$ cat src/rtl/irq_arbiter_if.sv
// CPU data-bus view of the interrupt arbiter register block.
// The master drives address/data/strobes, and the slave returns combinational load data.
interface irq_arbiter_if;
    logic [31:0] address;
    logic [31:0] write_data;
    logic        mem_read;
    logic        mem_write;
    logic [31:0] read_data;

    modport master (
        output address,
        output write_data,
        output mem_read,
        output mem_write,
        input  read_data
    );

    modport slave (
        input  address,
        input  write_data,
        input  mem_read,
        input  mem_write,
        output read_data
    );
endinterface

$ cat src/rtl/irq_arbiter.sv
// Four-source, fixed-priority interrupt arbiter with memory-mapped IE/PEND/CAUSE/CNT.
// Sources are edge-detected into PEND, and one request at a time is presented to the CPU.
module irq_arbiter #(
    parameter logic [31:0] BASE_ADDR = 32'h40000030
) (
    input  logic             clk,
    input  logic             reset,
    irq_arbiter_if.slave     bus,
    input  logic [3:0]       irq_src,
    input  logic             supervisor,
    output logic             irq
);

    typedef enum logic [1:0] {
        S_IDLE    = 2'd0,
        S_ASSERT  = 2'd1,
        S_SERVICE = 2'd2
    } state_t;

    state_t      state, state_next;
    logic [4:0]  ie;
    logic [3:0]  pend;
    logic [3:0]  src_q;
    logic        cause_valid;
    logic [1:0]  cause_id;
    logic [15:0] cnt;
    logic [1:0]  id, id_next;
    logic [1:0]  first_id;
    logic        take, done;

    logic [3:0]  ie_src;
    logic        gie;
    logic [3:0]  active;
    logic [3:0]  rise;
    logic [3:0]  clr_mask;
    logic        sel_ie, sel_pend, sel_cause, sel_cnt;
    logic        wr_ie, wr_pend, wr_cnt;
    logic        unused_wdata;

    assign ie_src = ie[3:0];
    assign gie    = ie[4];
    assign active = pend & ie_src;
    assign rise   = irq_src & ~src_q;

    assign sel_ie    = (bus.address == BASE_ADDR);
    assign sel_pend  = (bus.address == BASE_ADDR + 32'h4);
    assign sel_cause = (bus.address == BASE_ADDR + 32'h8);
    assign sel_cnt   = (bus.address == BASE_ADDR + 32'hC);

    assign wr_ie   = bus.mem_write & sel_ie;
    assign wr_pend = bus.mem_write & sel_pend;
    assign wr_cnt  = bus.mem_write & sel_cnt;

    assign clr_mask     = wr_pend ? bus.write_data[3:0] : 4'h0;
    assign unused_wdata = &{1'b0, bus.write_data[31:5]};

    assign irq = (state == S_ASSERT);

    // Bit 0 wins the arbitration.
    always_comb begin
        first_id = 2'd3;
        if (active[0])      first_id = 2'd0;
        else if (active[1]) first_id = 2'd1;
        else if (active[2]) first_id = 2'd2;
    end

    // NOTE: every output of this block gets a default first, so no path infers a latch.
    always_comb begin
        state_next = state;
        id_next    = id;
        take       = 1'b0;
        done       = 1'b0;
        case (state)
            S_IDLE: begin
                if (gie && (active != 4'h0) && !supervisor) begin
                    state_next = S_ASSERT;
                    id_next    = first_id;
                end
            end
            S_ASSERT: begin
                // A withdrawn request is cancelled before the CPU can take it.
                if (!pend[id] || !ie_src[id] || !gie) begin
                    state_next = S_IDLE;
                end else if (supervisor) begin
                    state_next = S_SERVICE;
                    take       = 1'b1;
                end
            end
            S_SERVICE: begin
                if (!supervisor) begin
                    state_next = S_IDLE;
                    done       = 1'b1;
                end
            end
            default: state_next = S_IDLE;
        endcase
    end

    // NOTE: state uses non-blocking assignments, and reset is synchronous, so it is sampled only on the clock edge.
    always_ff @(posedge clk) begin
        if (reset) begin
            state       <= S_IDLE;
            id          <= 2'd0;
            src_q       <= 4'h0;
            ie          <= 5'h0;
            pend        <= 4'h0;
            cause_valid <= 1'b0;
            cause_id    <= 2'd0;
            cnt         <= 16'h0;
        end else begin
            state <= state_next;
            id    <= id_next;
            src_q <= irq_src;
            if (wr_ie) ie <= bus.write_data[4:0];
            // A new edge beats a simultaneous write-one-to-clear.
            pend <= (pend & ~clr_mask) | rise;
            if (take) begin
                cause_valid <= 1'b1;
                cause_id    <= id;
            end else if (done) begin
                cause_valid <= 1'b0;
            end
            if (wr_cnt)
                cnt <= 16'h0;
            else if (take && (cnt != 16'hFFFF))
                cnt <= cnt + 16'd1;
        end
    end

    always_comb begin
        bus.read_data = 32'h0;
        if (bus.mem_read) begin
            if (sel_ie)         bus.read_data = {27'h0, ie};
            else if (sel_pend)  bus.read_data = {28'h0, pend};
            else if (sel_cause) bus.read_data = {27'h0, cause_valid, 2'b00, cause_id};
            else if (sel_cnt)   bus.read_data = {16'h0, cnt};
        end
    end

endmodule

$ cat src/flat_wrapper.sv
// flat-port wrapper written by rule: the top's interface ports become plain ports
module irq_arbiter_flat 
#(
    parameter logic [31:0] BASE_ADDR = 32'h40000030
)
  (clk, reset, irq_src, supervisor, irq, bus_address, bus_write_data, bus_mem_read, bus_mem_write, bus_read_data);
  irq_arbiter_if bus_i ();
  input  logic clk;
  input  logic reset;
  input  logic [3:0] irq_src;
  input  logic supervisor;
  output logic irq;
  input wire logic [$bits(bus_i.address)-1:0] bus_address;
  input wire logic [$bits(bus_i.write_data)-1:0] bus_write_data;
  input wire logic [$bits(bus_i.mem_read)-1:0] bus_mem_read;
  input wire logic [$bits(bus_i.mem_write)-1:0] bus_mem_write;
  output wire logic [$bits(bus_i.read_data)-1:0] bus_read_data;
  assign bus_i.address = bus_address;
  assign bus_i.write_data = bus_write_data;
  assign bus_i.mem_read = bus_mem_read;
  assign bus_i.mem_write = bus_mem_write;
  assign bus_read_data = bus_i.read_data;
  irq_arbiter #(.BASE_ADDR(BASE_ADDR)) u_core (.clk(clk), .reset(reset), .bus(bus_i), .irq_src(irq_src), .supervisor(supervisor), .irq(irq));
endmodule
$ cat config.mk
export PLATFORM = asap7
export DESIGN_NAME = irq_arbiter_flat
export DESIGN_NICKNAME = d
export VERILOG_FILES = /design/src/rtl/irq_arbiter_if.sv /design/src/rtl/irq_arbiter.sv /design/src/flat_wrapper.sv
export SDC_FILE = /design/constraint.sdc
export NUM_CORES = 1
export LEC_CHECK = 0
export BUFFER_PORTS_ARGS = -buffer_cell BUFx2_ASAP7_75t_R
export CAP_MARGIN = 20
export CORE_MARGIN = 1
export CORE_UTILIZATION = 52
export CORNER = BC
export CTS_BUF_LIST = BUFx4_ASAP7_75t_R
export DETAILED_ROUTE_END_ITERATION = 8
export GPL_TIMING_DRIVEN = 0
export PLACE_DENSITY = 0.83
export SLEW_MARGIN = 10
export SYNTH_ARGS = -nofsm -noshare
export SYNTH_HDL_FRONTEND = slang
export SYNTH_SLANG_ARGS = --single-unit
$ cat constraint.sdc
# times in ps, capacitances in fF
create_clock -name clk -period 256 [get_ports clk]
set_input_delay 51.2 -clock clk [delete_from_list [all_inputs] [get_ports clk]]
set_output_delay 51.2 -clock clk [all_outputs]
set_load 0.5 [all_outputs]
==> metrics.md, run 1 <==
| Metric | Value |
|---|---|
| Synthesized area per cell | 0.120 sq um |
| TritonRoute pass-1 iters | 3 |
| Unrepaired setup endpoints after global routing | true |
| Final core occ | 67.0% |
| Cell area power density | 9150 mW/mm^2 |
| Most common cell after layout, fill and taps aside | BUFx2 |
| Unique masters post-synth | 30 |
| Area occupied by multi-input gates | 21.3 sq um |
| Starting Density | 53.0% |
| CP Launch Type | input pin |
| Min Hold Slack | 20.6 ps |
| Fin nets | 454 |
| Total Wirelength | 729 um |
| Worst r2r src | u_core.cnt[1] |
| Hold buffers post-CTS | 0 |
| M4 wire length | 69 um |
| Final Max Tran Viols | 0 |
| Number of diodes | 0 |
| First-pass GRT wire length | 1.19 mm |
| Fin area | 44.2 sq um |
| Rel. slew slack | 78.4% |
| Hold path depth | 2 |
| Min-delay src | irq_src[3] |
| M2 WL | 235 um |
| Vias in the first global route | 2,935 |
| Total power | 404 uW |
| Via/cell ratio | 6.50 |
| Reg clk slew, reported paths | 17 ps |
| Endpoint class of the critical path | output port |
| R2r setup slk | 42 ps |
| Combinational family with the most area after synthesis | simple AND/OR/NAND/NOR gates |
| Die Span X | 10.2 um |
| Clock Sinks | 36 |
| Vias | 2,874 |
| Seq cells post-synth | 36 |
| Failing checks | negative setup slack |
| Storage element area | 10.5 sq um |
| Fillers | 377 |
| Commonest non-fill, non-tap cells in the layout | BUFx2 (67), DFFHQNx1 (36), INVx1 (34) |
| Hold crit path type | input pin to flip-flop |
| Core Area | 66.0 sq um |
| Adder-Cell Fraction of Synth Area | 0% |
| WP data required | 205 ps |
| Num rows | 30 |
| Final hold vios | 0 |
| Mapped Cells | 291 |
| Setup violations, final | 12 |
| Placed cell area | 41.9 sq um |
| Crit path max fanout | 5 |
| I/O pin count | 106 |
| Min cycle time layout | 273 ps |
| Synthesized cell area | 35.0 sq um |
| Final ANT Viol Nets | 0 |
| Complex-gate fraction of the synthesized area | 22.5% |
| Xor/xnor share of the synthesized area | 0% |
| Worst skew pair latency | 41 ps |
| Die Ht | 10.2 um |
| Simple-Gate Fraction of Synth Area | 37.1% |
| Worst clock skew | 1.87 ps |
| CP Class | input pin to output port |
| Root buf cell | BUFx4 |
| DRC | 0 |
| M3 wire length | 367 um |
| Lkg Pwr | 0.0283 uW |
| Reg2reg path depth | 6 |
| # Max-Cap Violations | 0 |
| Grt ovf | 0 |
| Sequential cell area fraction in the yosys report | 30.0% |
| CTS tree | built |
| Fin crit share | 107% |
| Outcome | finished, violations left |
| Peak VDD IR | 2680 uV |
| Arr. time, crit path | 222 ps |
| Hold path endpoint | u_core.src_q[3] |
| Post-DP HPWL | 575 um |
| Synth Warn # | 1 |
| Port Buffers | 62 |
| R2R Path End | u_core.cnt[7] |
| TritonCTS Buffers | 5 |
| Layout area overhead | 26.3% |
| Initial DRC count | 94 |
| Largest net degree at the start of global routing | 11 |
| DR WL/cell | 1.65 um |
| Final TNS setup | -164 ps |
| Fraction of layout cells with a size suffix above 1 | 44.8% |
| Clock Path Buffers | 2 |
| GP Congestion | 0.550 |
| Setup ws final | -16.8 ps |
| Worst Tran Pin Value | 69.3 ps |
| GRT Total Usage | 8.87% |
| Die area | 104 sq um |
| Achievable frequency | 3670 MHz |
| H-tree levels | 2 |
[per-layer routing]
metal	up-vias	part of all wire (%)	global-route usage, %
M3	172	50	19.3
M7	-	0	0
M1	1174	-	-
M2	1468	32	16.6
M4	60	9.5	3.49
M5	0	7.7	3.71
M6	0	0	0
[kinds of logic (layout without fill, tap and decap cells)]
kind of cell           after synthesis  in the layout
AO/OA/AOI/OAI                       58             58
buffers and inverters               61            137
AND/OR/NAND/NOR                    135            135
flip-flops                          36             36
other                                1             16
[flip-flops by register name, summed over array words and instances (netlist names)]
name / flops
u_core.pend: 4
u_core.cause_id: 2
u_core.id: 2
u_core.state: 2
u_core.ie: 5
u_core.src_q: 4
u_core.cause_valid: 1
u_core.cnt: 16
[Yosys cell counts]
cell / instances / area, sq um
AND2x2: 20 / 1.75
AND3x1: 22 / 1.92
AND4x1: 8 / 0.816
AND5x1: 1 / 0.117
AO21x1: 13 / 1.14
AO31x2: 12 / 2.80
AO32x1: 4 / 0.467
AOI211x1: 2 / 0.350
AOI21x1: 2 / 0.233
BUFx2: 24 / 1.75
BUFx3: 1 / 0.0875
BUFx6f: 2 / 0.292
DFFHQNx1: 36 / 10.5
INVx1: 34 / 1.49
NAND2x1: 12 / 1.05
NAND3x1: 1 / 0.160
NOR2x1: 21 / 1.84
NOR3x1: 5 / 0.802
NOR3x2: 1 / 0.292
OA211x2: 14 / 1.63
OA21x2: 6 / 0.612
OAI21x1: 3 / 0.350
OAI22x1: 2 / 0.292
OR2x2: 11 / 0.962
OR3x1: 13 / 1.14
OR3x2: 1 / 0.102
OR4x1: 13 / 1.33
OR4x2: 1 / 0.117
OR5x1: 5 / 0.583
TIELOx1: 1 / 0.0437
[power by group]
| group | switching [uW] | total [uW] | internal (uW) |
|---|---|---|---|
| combinational | 22.2 | 49.3 | 27.1 |
| clock | 71.6 | 138 | 66.4 |
| sequential | 2.43 | 217 | 215 |
[worst max-delay path: stages]
cell and delay, ps:
BUFx2 11, OR4x1 29, OR5x1 36, NOR3x1 15, AND4x1 31, BUFx3 20, AND2x2 16, BUFx3 11
[metrics by stage]
step,instances,setup WS [ps]
2_1_floorplan,306,5.50
3_5_place_dp,428,-29.7
3_3_place_gp,428,-29.5
4_1_cts,439,-16.4
5_1_grt,442,-20.6
6_report,442,-16.8
[worst max path at each step]
stage / start / endpoint / depth (start not counted)
after floorplan: bus_address[18] / bus_read_data[10] / 6
after global placement: bus_address[18] / bus_read_data[5] / 8
after detailed placement: bus_address[18] / bus_read_data[5] / 8
after CTS: bus_address[17] / bus_read_data[9] / 8
after global routing: bus_address[21] / bus_read_data[9] / 8
final: bus_address[18] / bus_read_data[5] / 8
[cell type report]
| class | count | share of cell area, % |
|---|---|---|
| inverter | 34 | 3.36 |
| timing repair buffer | 68 | 12.7 |
| tie | 16 | 1.58 |
| clock inverter | 1 | 0.132 |
| tap | 60 | 3.96 |
| multi-input combinational | 193 | 48.1 |
| buffer | 27 | 4.85 |
| sequential | 36 | 23.7 |
| clock buffer | 7 | 1.62 |
[what timing repair did]
item,in CTS,in global routing
gates resized for setup,28,8
pin swaps,7,5
setup endpoints to repair,14,14
endpoints found under the hold margin,0,0
gates cloned,1,0
setup buffers,2,3
(Power assumes the default switching activity.)
==> run 2: changes to the inputs <==
- CELL_PAD_IN_SITES_DETAIL_PLACEMENT: not set -> 0
- CELL_PAD_IN_SITES_GLOBAL_PLACEMENT: not set -> 1
- CORE_UTILIZATION: 52 -> 39
==> run 2 against run 1 <==
The run still ends with negative setup slack unresolved; sequential cell count stayed put; routed wire length up 0.96%; global-route usage down 2.1 points; critical path type unchanged; critical endpoint is now bus_read_data[4].
==> metrics.md, run 2 (synthesis gave the netlist of run 1 again) <==
| Metric | Value |
|---|---|
| Outcome | finished, violations left |
| Failing checks | negative setup slack |
| DR WL/cell | 1.64 um (-0.61%) |
| Layout area overhead | 27.2% |
| Worst skew pair latency | 41 ps (about the same) |
| Arr. time, crit path | 217 ps (-5 ps) |
| Final ANT Viol Nets | 0 (unchanged) |
| Final hold vios | 0 (unchanged) |
| Fin crit share | 105% (-1.9 points) |
| Final core occ | 51.6% (-15 points) |
| Clock Sinks | 36 (unchanged) |
| Grt ovf | 0 (unchanged) |
| Reg clk slew, reported paths | 16 ps (about the same) |
| Root buf cell | BUFx4 |
| Most common cell after layout, fill and taps aside | BUFx2 |
| Vias | 2,787 (-3.0%) |
| Crit path max fanout | 3 (-2) |
| Hold buffers post-CTS | 0 (unchanged) |
| TritonRoute pass-1 iters | 4 (+1) |
| CP Class | input pin to output port |
| Clock Path Buffers | 2 (unchanged) |
| Commonest non-fill, non-tap cells in the layout | BUFx2 (67), DFFHQNx1 (36), INVx1 (34) |
| Lkg Pwr | 0.0286 uW (+1.0%) |
| Endpoint class of the critical path | output port |
| Fin nets | 454 (unchanged) |
| Cell area power density | 8730 mW/mm^2 (-4.6%) |
| Max reg flops | 16 (unchanged) |
| First-pass GRT wire length | 1.19 mm (+0.34%) |
| WP data required | 205 ps (about the same) |
| Largest regs | u_core.cnt x16, u_core.ie x5 |
| M2 WL | 267 um (+14%) |
| # Max-Cap Violations | 0 (unchanged) |
| Worst clock skew | 2.45 ps (+0.573 ps) |
| Placed insts | 436 (+1.9%) |
| DRC | 0 (unchanged) |
| Die Span X | 11.5 um (+12%) |
| Fraction of layout cells with a size suffix above 1 | 44.4% (-0.41 points) |
| Min cycle time layout | 268 ps (-4.90 ps) |
| Post-DP HPWL | 589 um (+2.4%) |
| Unrepaired setup endpoints after global routing | true |
| Reg2reg path depth | 7 (+1) |
| Hold crit path type | input pin to flip-flop |
| GP Congestion | 0.527 (-4.3%) |
| Setup ws final | -11.9 ps (+4.90 ps) |
| Peak VDD IR | 2600 uV (-3.0%) |
| Rel. slew slack | 78.1% (-0.28 points) |
| Port Buffers | 62 (unchanged) |
| CP Launch Type | input pin |
| Core Area | 86.3 sq um (+31%) |
| Die Ht | 11.5 um (+12%) |
| Number of diodes | 0 (unchanged) |
| Setup violations, final | 13 (+1) |
| Biggest register | u_core.cnt |
| H-tree levels | 2 (unchanged) |
| I/O pin count | 106 (unchanged) |
| GRT Total Usage | 6.79% (-2.1 points) |
| Worst r2r src | u_core.cnt[1] |
| Achievable frequency | 3730 MHz (+1.8%) |
| Initial DRC count | 33 (-65%) |
| Placed cell area | 42.2 sq um (+0.56%) |
| Final Max Tran Viols | 0 (unchanged) |
| CTS tree | built |
| Vias in the first global route | 2,765 (-5.8%) |
| Die area | 132 sq um (+26%) |
| Fillers | 487 (+29%) |
| M3 wire length | 366 um (-0.27%) |
| Via/cell ratio | 6.21 (-4.5%) |
| Starting Density | 40.6% (-12 points) |
| Worst Setup SP | bus_address[21] |
| Worst Tran Pin Value | 70.2 ps (+0.897 ps) |
| R2R Path End | u_core.cnt[8] |
| Fin area | 44.5 sq um (+0.73%) |
| M4 wire length | 52 um (-25%) |
| R2r setup slk | 42 ps (about the same) |
| Total Wirelength | 736 um (+0.96%) |
| Setup crit end | bus_read_data[4] |
| Finished Layout Cells | 449 (+1.6%) |
| Num rows | 34 (+13%) |
| Largest net degree at the start of global routing | 11 (unchanged) |
| TritonCTS Buffers | 5 (unchanged) |
## run 2: changes by cell type in the layout (fill, tap and decap cells not counted), sizes merged
cell,previous run,this run
BUF,102,100
INV,35,36
## run 2: final cells by class
type	instances	area (sq um)	share of cell area (%)
buffer	27	2.20	4.94
clock buffer	5	0.510	1.15
clock inverter	2	0.117	0.262
inverter	34	1.49	3.34
multi-input combinational	193	21.4	48.0
sequential	36	10.5	23.6
tap	68	1.98	4.45
tie	16	0.700	1.57
timing repair buffer	68	5.66	12.7
## run 2: how the worst min path moves through the flow
| stage | from | to | slack, ps | depth (start not counted) |
|---|---|---|---|---|
| after floorplan | u_core.src_q[3] | u_core.pend[3] | 35 | 1 |
| after global placement | u_core.src_q[2] | u_core.pend[2] | 35 | 1 |
| final | irq_src[3] | u_core.src_q[3] | 21 | 2 |
| after CTS | irq_src[3] | u_core.src_q[3] | 21 | 2 |
| after detailed placement | u_core.src_q[1] | u_core.pend[1] | 35 | 1 |
| after global routing | irq_src[3] | u_core.src_q[3] | 20 | 2 |
## run 2: worst max-delay path: stages
cell,delay [ps]
BUFx6f,9
OR4x1,25
OR5x1,37
BUFx3,17
OR5x1,38
NOR2x1,10
OA21x2,17
BUFx3,12
## run 2: timing repair
action,4_1_cts,5_1_grt
cloned,0,1
endpoints found under the hold margin,0,0
pin swaps,2,7
setup buffers,3,3
gates resized for setup,12,29
endpoints found under the setup margin,14,14
## run 2: power by group
part	leakage [uW]	internal [uW]	total, uW	switching (uW)
Combinational	0.0223	27.8	50.1	22.2
Sequential	0.00589	215	217	2.48
Clock	0.000446	49.5	121	71.9
## run 2: metrics by stage
step	hold WS [ps]	total power (uW)	setup TNS, ps	worst slack, ps
after floorplan	34.9	252	0	5.50
after global placement	35.2	272	-319	-30.2
after detailed placement	35.3	272	-325	-30.9
after CTS	20.8	389	-127	-12.4
after global routing	19.8	397	-168	-16.8
final	21.1	389	-110	-11.9
## run 2: layer usage
metal	vias to the layer above	track usage, %	part of all wire [%]
M7	-	0	0
M6	0	0	0
M5	0	3.02	6.8
M4	59	2.49	7.1
M3	145	14.3	50
M2	1410	13.2	36
M1	1173	-	-
